<file path="src/rtl/paint_sequencer.sv">
// Frame sequencer: optional background clear, then one paint_element run per descriptor,
// muxed onto a single frame-buffer write port. Clear pass compiled in with PAINT_SEQ_CLEAR_EN.
module paint_sequencer #(
  parameter int         COOR_WIDTH   = 11,
  parameter int         IDX_WIDTH    = 4,
  parameter int         FRAME_WIDTH  = 800,
  parameter int         FRAME_HEIGHT = 600,
  parameter logic [1:0] BG_PALETTE   = 2'd0,
  parameter int         PIPE_SKIP    = 2
)(
  input  logic                  clk_33m,
  input  logic                  rst_n,
  input  logic                  frame_start,
  input  logic [IDX_WIDTH:0]    elem_count,
  output logic [IDX_WIDTH-1:0]  elem_idx,
  input  logic [COOR_WIDTH-1:0] desc_sprite_x,
  input  logic [COOR_WIDTH-1:0] desc_sprite_y,
  input  logic [COOR_WIDTH-1:0] desc_frame_x,
  input  logic [COOR_WIDTH-1:0] desc_frame_y,
  input  logic [COOR_WIDTH-1:0] desc_width,
  input  logic [COOR_WIDTH-1:0] desc_height,
  output logic                  pe_start,
  output logic [COOR_WIDTH-1:0] pe_sprite_x,
  output logic [COOR_WIDTH-1:0] pe_sprite_y,
  output logic [COOR_WIDTH-1:0] pe_frame_x,
  output logic [COOR_WIDTH-1:0] pe_frame_y,
  output logic [COOR_WIDTH-1:0] pe_width,
  output logic [COOR_WIDTH-1:0] pe_height,
  input  logic [COOR_WIDTH-1:0] pe_write_x,
  input  logic [COOR_WIDTH-1:0] pe_write_y,
  input  logic [1:0]            pe_write_palette,
  input  logic                  pe_finished,
  output logic                  fb_we,
  output logic [COOR_WIDTH-1:0] fb_x,
  output logic [COOR_WIDTH-1:0] fb_y,
  output logic [1:0]            fb_palette,
  output logic                  busy,
  output logic                  frame_done,
  output logic                  frame_overrun
);

  typedef enum logic [2:0] {
    S_IDLE, S_CLEAR, S_FETCH, S_START, S_PAINT, S_ADVANCE, S_DONE
  } state_t;

  localparam int                   SKW  = (PIPE_SKIP < 1) ? 1 : $clog2(PIPE_SKIP + 1);
  localparam logic [IDX_WIDTH:0]   MAXN = {1'b1, {IDX_WIDTH{1'b0}}};
  localparam logic [COOR_WIDTH-1:0] XLIM = COOR_WIDTH'(FRAME_WIDTH);
  localparam logic [COOR_WIDTH-1:0] YLIM = COOR_WIDTH'(FRAME_HEIGHT);

  state_t                r_state, w_next;
  logic [IDX_WIDTH:0]    r_n;
  logic [IDX_WIDTH-1:0]  r_idx;
  logic [SKW-1:0]        r_skip;
  logic                  r_overrun;
  logic [COOR_WIDTH-1:0] r_sx, r_sy, r_fx, r_fy, r_w, r_h;
  logic [IDX_WIDTH:0]    w_n_in;
  logic                  w_last_elem, w_skip_zero, w_in_frame;

`ifdef PAINT_SEQ_CLEAR_EN
  localparam logic [COOR_WIDTH-1:0] XMAX = COOR_WIDTH'(FRAME_WIDTH - 1);
  localparam logic [COOR_WIDTH-1:0] YMAX = COOR_WIDTH'(FRAME_HEIGHT - 1);
  logic [COOR_WIDTH-1:0] r_cx, r_cy;
  logic                  w_clear_last;
  assign w_clear_last = (r_cx == XMAX) && (r_cy == YMAX);
`else
  logic [1:0] w_unused_bg;
  assign w_unused_bg = BG_PALETTE;
`endif

  assign w_n_in      = (elem_count > MAXN) ? MAXN : elem_count;
  assign w_last_elem = (({1'b0, r_idx} + 1'b1) == r_n);
  assign w_skip_zero = (r_skip == '0);
  assign w_in_frame  = (pe_write_x < XLIM) && (pe_write_y < YLIM);

  assign elem_idx      = r_idx;
  assign busy          = (r_state != S_IDLE);
  assign frame_overrun = r_overrun;
  assign pe_sprite_x   = r_sx;
  assign pe_sprite_y   = r_sy;
  assign pe_frame_x    = r_fx;
  assign pe_frame_y    = r_fy;
  assign pe_width      = r_w;
  assign pe_height     = r_h;

  always_ff @(posedge clk_33m or negedge rst_n) begin
    if (!rst_n) r_state <= S_IDLE;
    else        r_state <= w_next;
  end

  always_comb begin
    w_next     = r_state;
    pe_start   = 1'b0;
    fb_we      = 1'b0;
    fb_x       = '0;
    fb_y       = '0;
    fb_palette = 2'd0;
    frame_done = 1'b0;
    case (r_state)
`ifdef PAINT_SEQ_CLEAR_EN
      S_IDLE: if (frame_start) w_next = S_CLEAR;
      S_CLEAR: begin
        fb_we      = 1'b1;
        fb_x       = r_cx;
        fb_y       = r_cy;
        fb_palette = BG_PALETTE;
        if (w_clear_last) w_next = (r_n != '0) ? S_FETCH : S_DONE;
      end
`else
      S_IDLE: if (frame_start) w_next = (w_n_in != '0) ? S_FETCH : S_DONE;
`endif
      S_FETCH:
        w_next = ((desc_width == '0) || (desc_height == '0)) ? S_ADVANCE : S_START;
      S_START: begin
        pe_start = 1'b1;
        w_next   = S_PAINT;
      end
      S_PAINT: begin
        // palette 0 is transparent; off-frame pixels are dropped rather than wrapped
        fb_x       = pe_write_x;
        fb_y       = pe_write_y;
        fb_palette = pe_write_palette;
        fb_we      = w_skip_zero && !pe_finished && (pe_write_palette != 2'd0) && w_in_frame;
        if (w_skip_zero && pe_finished) w_next = S_ADVANCE;
      end
      S_ADVANCE: w_next = w_last_elem ? S_DONE : S_FETCH;
      S_DONE: begin
        frame_done = 1'b1;
        w_next     = S_IDLE;
      end
      default: w_next = S_IDLE;
    endcase
  end

  always_ff @(posedge clk_33m or negedge rst_n) begin
    if (!rst_n) begin
      r_n       <= '0;
      r_idx     <= '0;
      r_skip    <= '0;
      r_overrun <= 1'b0;
      r_sx      <= '0;
      r_sy      <= '0;
      r_fx      <= '0;
      r_fy      <= '0;
      r_w       <= '0;
      r_h       <= '0;
`ifdef PAINT_SEQ_CLEAR_EN
      r_cx      <= '0;
      r_cy      <= '0;
`endif
    end else begin
      r_overrun <= frame_start && (r_state != S_IDLE);
      case (r_state)
        S_IDLE: if (frame_start) begin
          r_n   <= w_n_in;
          r_idx <= '0;
`ifdef PAINT_SEQ_CLEAR_EN
          r_cx  <= '0;
          r_cy  <= '0;
`endif
        end
`ifdef PAINT_SEQ_CLEAR_EN
        S_CLEAR: begin
          if (r_cx == XMAX) begin
            r_cx <= '0;
            r_cy <= r_cy + 1'b1;
          end else begin
            r_cx <= r_cx + 1'b1;
          end
        end
`endif
        S_FETCH: begin
          r_sx <= desc_sprite_x;
          r_sy <= desc_sprite_y;
          r_fx <= desc_frame_x;
          r_fy <= desc_frame_y;
          r_w  <= desc_width;
          r_h  <= desc_height;
        end
        S_START: r_skip <= SKW'(PIPE_SKIP);
        S_PAINT: if (!w_skip_zero) r_skip <= r_skip - 1'b1;
        S_ADVANCE: if (!w_last_elem) r_idx <= r_idx + 1'b1;
        default: ;
      endcase
    end
  end

endmodule

</file>
<file path="config.mk">
export PLATFORM = asap7
export DESIGN_NAME = paint_sequencer
export DESIGN_NICKNAME = d
export VERILOG_FILES = /design/src/rtl/paint_sequencer.sv
export SDC_FILE = /design/constraint.sdc
export NUM_CORES = 1
export LEC_CHECK = 0
export BUFFER_PORTS_ARGS = -buffer_cell BUFx4_ASAP7_75t_R
export CAP_MARGIN = 5
export CORE_UTILIZATION = 50
export CORNER = WC
export CTS_BUF_LIST = BUFx8_ASAP7_75t_R
export DETAILED_ROUTE_END_ITERATION = 8
export MAX_ROUTING_LAYER = M5
export PLACE_DENSITY = 0.83
export SETUP_SLACK_MARGIN = 2.0
export SLEW_MARGIN = 0
export SYNTH_ARGS = -nofsm -noshare
export SYNTH_HDL_FRONTEND = slang
export SYNTH_SLANG_ARGS = --single-unit
</file>
<file path="constraint.sdc">
# times in ps, capacitances in fF
create_clock -name clk_33m -period 620 [get_ports clk_33m]
set_input_delay 124 -clock clk_33m [delete_from_list [all_inputs] [get_ports clk_33m]]
set_output_delay 124 -clock clk_33m [all_outputs]
set_load 2 [all_outputs]
</file>
==> reports/results.ini, run 1 <==
[pwr]
p_switching_mw = 0.235
p_comb_share_pct = 54.4
internal_power_mw = 0.447
p_clk_share_pct = 12.3
ir_worst_vdd_mv = 4.81
power.leakage_nw = 1020
powerDensity_nw_per_um2 = 8080
seq_power_share_pct = 33.3
p_sw_share_pct = 34.4
total_power_mw = 0.682

[worst_setup_path]
cp.required_ps = 496
worstPathMaxFanout = 23
r2r_start = elem_idx[0]$_DFFE_PN0P_
end_kind = primary output
critPathLaunch = r_state[1]$_DFFE_PN0P_
cp.arrival_ps = 442
critical_path_class = reg -> out
reg2reg_depth = 5
start_kind = flop

[timing]
skew_ps = 4.20
fmax_ghz = 1.77
tightest_slew_ps = 235
post-route-min-period_ps = 566
finalSetupTns_ps = 0
slew_headroom_pct = 26.6
finalSetupViolations = 0
hold_viol_final = 0
timing.final.ws_setup_ps = 54.4
grt_setup_unrepaired = no
finalCritPeriodShare_pct = 91.2
final_max_slew_viol_count = 0

[logic_synthesis]
yosys.area.top_type_share_pct = 53.4
yosysMostFrequentCell = AND2x2
syn-cell-area_um2 = 57.5
ys_types = 27
ys.flop_type = DFFASRHQNx1
async_flop_share_pct = 100
synth_common_cells = AND2x2, INVx1, DFFASRHQNx1
synthCells = 416
syn_avg_cell_area_um2 = 0.138
synth.area.top_cells = DFFASRHQNx1, AND2x2, AO21x1
ys_warn_count = 1
synth_top_area_cell = DFFASRHQNx1
synth.yosys.seq_area_share_pct = 53.4
synth_seq_cells = 81

[placement]
dp_cells = 759
numPortBuffers = 197
dp_slack_ps = 107
globalplace.congestion = 0.620
hpwl_um = 1100
placed_cell_area_um2 = 82.4

[route]
drt_first_pass_iters = 4
drtIter0Drc = 149
via_count = 4588
drt_wl_total_um = 1370
drt-m2-wl_um = 451
wl_m3_um = 648
drcViolationCount = 0
viasPerCell = 5.94
antenna_left = 0
wl_per_cell_um = 1.77
routed-wl-m4_um = 127

[floorplanning]
io_pins = 198
die_w_um = 12.7
die-area_um2 = 162
die_h_um = 12.7
rows = 39
fp.coreArea_um2 = 113
initial_utilization_pct = 51.1

[final_layout]
diodes = 0
final_cell_area_um2 = 84.4
final_layout_size_suffix_gt1_share_pct = 46.2
fin_nets = 791
syn_to_final_growth_pct = 46.9
multi_input_area_um2 = 21.7
final_cell_count_no_fill = 773
seq_area_um2 = 30.7
nFillCells = 625

[clock_network]
clkLatencyLatePin_ps = 75
post_cts_resized = 0
clk_pin_slew_ps = 23
cts_tree = done
ctsRootBufferMaster = BUFx8
numCtsBuffers = 9
htree_levels = 3
cts_hold_buf = 0
cts_buffer_depth = 2
clkSinkCount = 81
cts_setup_buffers = 0

[min_path]
hp-class = reg -> reg
min_path_cells = 1
min_from = r_n[3]$_DFFE_PN0P_

[global_route]
grt_overflow = 0
grt_pass1_wl_um = 2220
grt_usage_pct = 13.8
grt_pass1_vias = 4579
grt_max_degree = 67

[status]
status = finished clean

[flow_run]
drv_cap = 0

-- placed cells by master, fill, tap and decap left out, types with 3 or more instances in the layout --
cell	synthesis	layout
BUFx8	0	10
TIEHIx1	1	81
OR3x1	10	10
NAND2x1	5	5
BUFx2	17	6
OR4x1	7	7
XOR2x2	3	3
OR5x1	4	4
AND2x2	91	91
DFFASRHQNx1	81	81
INVx1	83	84
BUFx4	0	197
OAI21x1	5	5
OR2x2	3	3
XNOR2x2	4	4
NOR2x1	6	6
AO21x1	73	73
AND3x1	9	9
-- state kept, by name, summed over array words and instances, names as in the netlist --
| name | count |
|---|---|
| pe_sprite_y | 11 |
| pe_width | 11 |
| elem_idx | 4 |
| r_state | 3 |
| pe_height | 11 |
| pe_frame_x | 11 |
| r_n | 5 |
| frame_overrun | 1 |
| r_skip | 2 |
| pe_sprite_x | 11 |
| pe_frame_y | 11 |
-- worst paths after layout --
path / slack (ps) / endpoint
setup / recovery: 54 / fb_y[2]
setup reg to reg: 156 / r_state[2]$_DFFE_PN0P_
max in group asynchronous: 369 / pe_width[5]$_DFFE_PN0P_
min in group asynchronous: 97 / elem_idx[3]$_DFFE_PN0P_
hold / removal: 85 / r_n[3]$_DFFE_PN0P_
hold reg to reg: 85 / r_n[3]$_DFFE_PN0P_
-- critical path, stage by stage, from the launching register on --
cell and delay, ps:
DFFASRHQNx1 124, NAND2x1 45, NOR2x1 30, BUFx2 72
AND2x2 50, BUFx4 42
-- cells by family after synthesis --
logic type      count (synthesis)  share of synthesized area (%)
compound gates                 84                           13.4
xor+xnor                        9                           2.56
buf+inv                       102                           8.87
flops                          81                           53.4
other cells                     1                         0.0761
simple gates                  139                           21.7
-- layer usage --
layer | vias up | track usage [%] | share of wire, %
M1 | 1760 | - | -
M7 | - | - | 0
M4 | 165 | 3.52 | 9.3
M2 | 2302 | 21.8 | 33
M5 | 0 | 7.03 | 10
M3 | 361 | 20.1 | 47
M6 | 0 | - | 0
-- metrics by stage --
step | utilization [%] | hold WS [ps]
6_report | 75.0 | 85.4
5_1_grt | 75.0 | 88.2
4_1_cts | 75.0 | 86.3
3_5_place_dp | 73.2 | 86.4
3_3_place_gp | 73.2 | 85.1
2_1_floorplan | - | 82.0
-- area by class of cell --
class / count / area share, %
multi-input cells: 232 / 25.6
flip-flops and latches: 81 / 36.4
repair buffers: 204 / 24.4
clock buffers: 10 / 2.07
well taps: 78 / 2.69
clock inverters: 4 / 0.311
tie cells: 81 / 4.20
inverters: 83 / 4.30
-- power by group through the flow --
stage	Clock [mW]	Combinational [mW]	Sequential, mW
after global placement	0	0.368	0.228
after detailed placement	0	0.372	0.230
after CTS	0.0850	0.374	0.227
after floorplan	0	0.244	0.225
after global routing	0.0893	0.391	0.230
final	0.0842	0.371	0.227
(Power assumes the default switching activity.)
==> run 2, diff against run 1 <==
--- a/config.mk
+++ b/config.mk
@@ -13,6 +13,7 @@
 export DETAILED_ROUTE_END_ITERATION = 8
 export MAX_ROUTING_LAYER = M5
 export PLACE_DENSITY = 0.83
+export RECOVER_POWER = 50
 export SETUP_SLACK_MARGIN = 2.0
 export SLEW_MARGIN = 0
 export SYNTH_ARGS = -nofsm -noshare
==> run 2 against run 1 <==
Net effect:
- the flow now finishes with violations (max-slew violations)
- count of clock-buffer cells in the layout is the same
- cell count is the same
- first-iteration DRC count is the same
- via count is the same
- cell area is essentially flat
- power is essentially flat
- critical path type unchanged
- largest cell class unchanged
==> reports/results.ini, run 2 (synthesized netlist as in run 1, its figures left out) <==
[placement]
dp_slack_ps = 107
hpwl_um = 1100
globalplace.congestion = 0.620
numPortBuffers = 197

[route]
wl_m3_um = 648
antenna_left = 0
drtIter0Drc = 149
viasPerCell = 5.94
drt_first_pass_iters = 4
wl_per_cell_um = 1.77
via_count = 4588
drcViolationCount = 0
routed-wl-m4_um = 127
drt_wl_total_um = 1370
drt-m2-wl_um = 451

[worst_setup_path]
path_cells = NAND2x1, NOR2x1, BUFx2, AND2x2, BUFx4
crit_family = simple AND/OR/NAND/NOR gates
r2r_start = elem_idx[0]$_DFFE_PN0P_
end_kind = primary output
critPathLaunch = r_state[1]$_DFFE_PN0P_
crit_slowest_cell = DFFASRHQNx1
r2r-end = r_state[2]$_DFFE_PN0P_
max_stage_delay_ps = 124
cp_num_buf_inv = 2
start_kind = flop
reg2reg_depth = 5
worstPathMaxFanout = 23
rrSetupSlack_ps = 156
critical_path_class = reg -> out
cp.arrival_ps = 442
cp.required_ps = 496

[min_path]
min_path_cells = 1
min_from = r_n[3]$_DFFE_PN0P_
hold-path-endpoint = r_n[3]$_DFFE_PN0P_
hp-class = reg -> reg

[status]
violations = max-slew violations
status = finished with violations

[clock_network]
cts_tree = done
post_cts_resized = 0
numCtsBuffers = 9
htree_levels = 3
cts_buffer_depth = 2
clk_pin_slew_ps = 23
clkSinkCount = 81
clkLatencyLatePin_ps = 75
cts_hold_buf = 0
ctsRootBufferMaster = BUFx8
cts_setup_buffers = 0

[global_route]
grt_max_degree = 67
grt_usage_pct = 13.8
grt_pass1_wl_um = 2220
grt_overflow = 0
grt_pass1_vias = 4579

[pwr]
seq_power_share_pct = 33.3
p_switching_mw = 0.235
ir_worst_vdd_mv = 4.81
p_sw_share_pct = 34.4
internal_power_mw = 0.447
powerDensity_nw_per_um2 = 8080
p_clk_share_pct = 12.3
power.leakage_nw = 1020
p_comb_share_pct = 54.4

[timing]
final_max_slew_viol_count = 67
finalCritPeriodShare_pct = 91.2
post-route-min-period_ps = 566
skew_ps = 4.20
tightest_slew_ps = 436
finalSetupTns_ps = 0
timing.final.ws_setup_ps = 54.4
slew_headroom_pct = -36.3
hold_viol_final = 0
grt_setup_unrepaired = no
finalSetupViolations = 0
fmax_ghz = 1.77

[floorplanning]
die-area_um2 = 162
fp.coreArea_um2 = 113
die_h_um = 12.7
io_pins = 198
rows = 39
initial_utilization_pct = 51.1
die_w_um = 12.7

[flow_run]
drv_cap = 0

[final_layout]
syn_to_final_growth_pct = 46.8
final_common_cell = BUFx4
multi_input_area_um2 = 21.7
nFillCells = 626
mostFrequentLayoutCells = BUFx4, AND2x2, INVx1, DFFASRHQNx1, TIEHIx1
final_layout_size_suffix_gt1_share_pct = 46.2
diodes = 0
seq_area_um2 = 30.7
fin_nets = 791

## run 2: cell count changes in the layout (fill, tap and decap cells not counted)
cell	change
BUFx2	+2
BUFx3	-1
BUFx4	-1
## run 2: worst max path at each step
| stage | to | slack [ps] | cells after the start |
|---|---|---|---|
| floorplan | fb_we | 156 | 6 |
| global placement | fb_we | 108 | 7 |
| detailed placement | fb_we | 107 | 7 |
| CTS | fb_x[2] | 55 | 5 |
| global route | fb_y[2] | 34 | 5 |
| finish | fb_y[2] | 54 | 5 |
## run 2: power groups by stage
stage / combinational (mW) / clock (mW) / sequential (mW)
after floorplan: 0.244 / 0 / 0.225
after global placement: 0.368 / 0 / 0.228
after detailed placement: 0.372 / 0 / 0.230
after CTS: 0.374 / 0.0850 / 0.227
after global routing: 0.391 / 0.0893 / 0.230
final: 0.371 / 0.0842 / 0.227
## run 2: metal layers
layer / GRT usage (%) / vias up / share of wire, %
M7: - / - / 0
M6: - / 0 / 0
M5: 7.03 / 0 / 10
M4: 3.52 / 165 / 9.3
M3: 20.1 / 361 / 47
M2: 21.8 / 2302 / 33
M1: - / 1760 / -
## run 2: through the flow
stage,instance area (um^2),power (mW),instances,util (%),hold WS [ps]
CTS,84.4,0.686,773,75.0,86.3
global placement,82.4,0.596,759,73.2,85.1
finish,84.4,0.682,773,75.0,85.4
detailed placement,82.4,0.602,759,73.2,86.4
floorplan,61.0,0.468,496,-,82.0
global route,84.4,0.710,773,75.0,88.2
## run 2: cell type report
| type | count | area share (%) |
|---|---|---|
| flip-flops and latches | 81 | 36.4 |
| multi-input cells | 232 | 25.7 |
| repair buffers | 204 | 24.4 |
| inverters | 83 | 4.30 |
| tie cells | 81 | 4.20 |
| well taps | 78 | 2.69 |
| clock buffers | 10 | 2.07 |
| clock inverters | 4 | 0.311 |
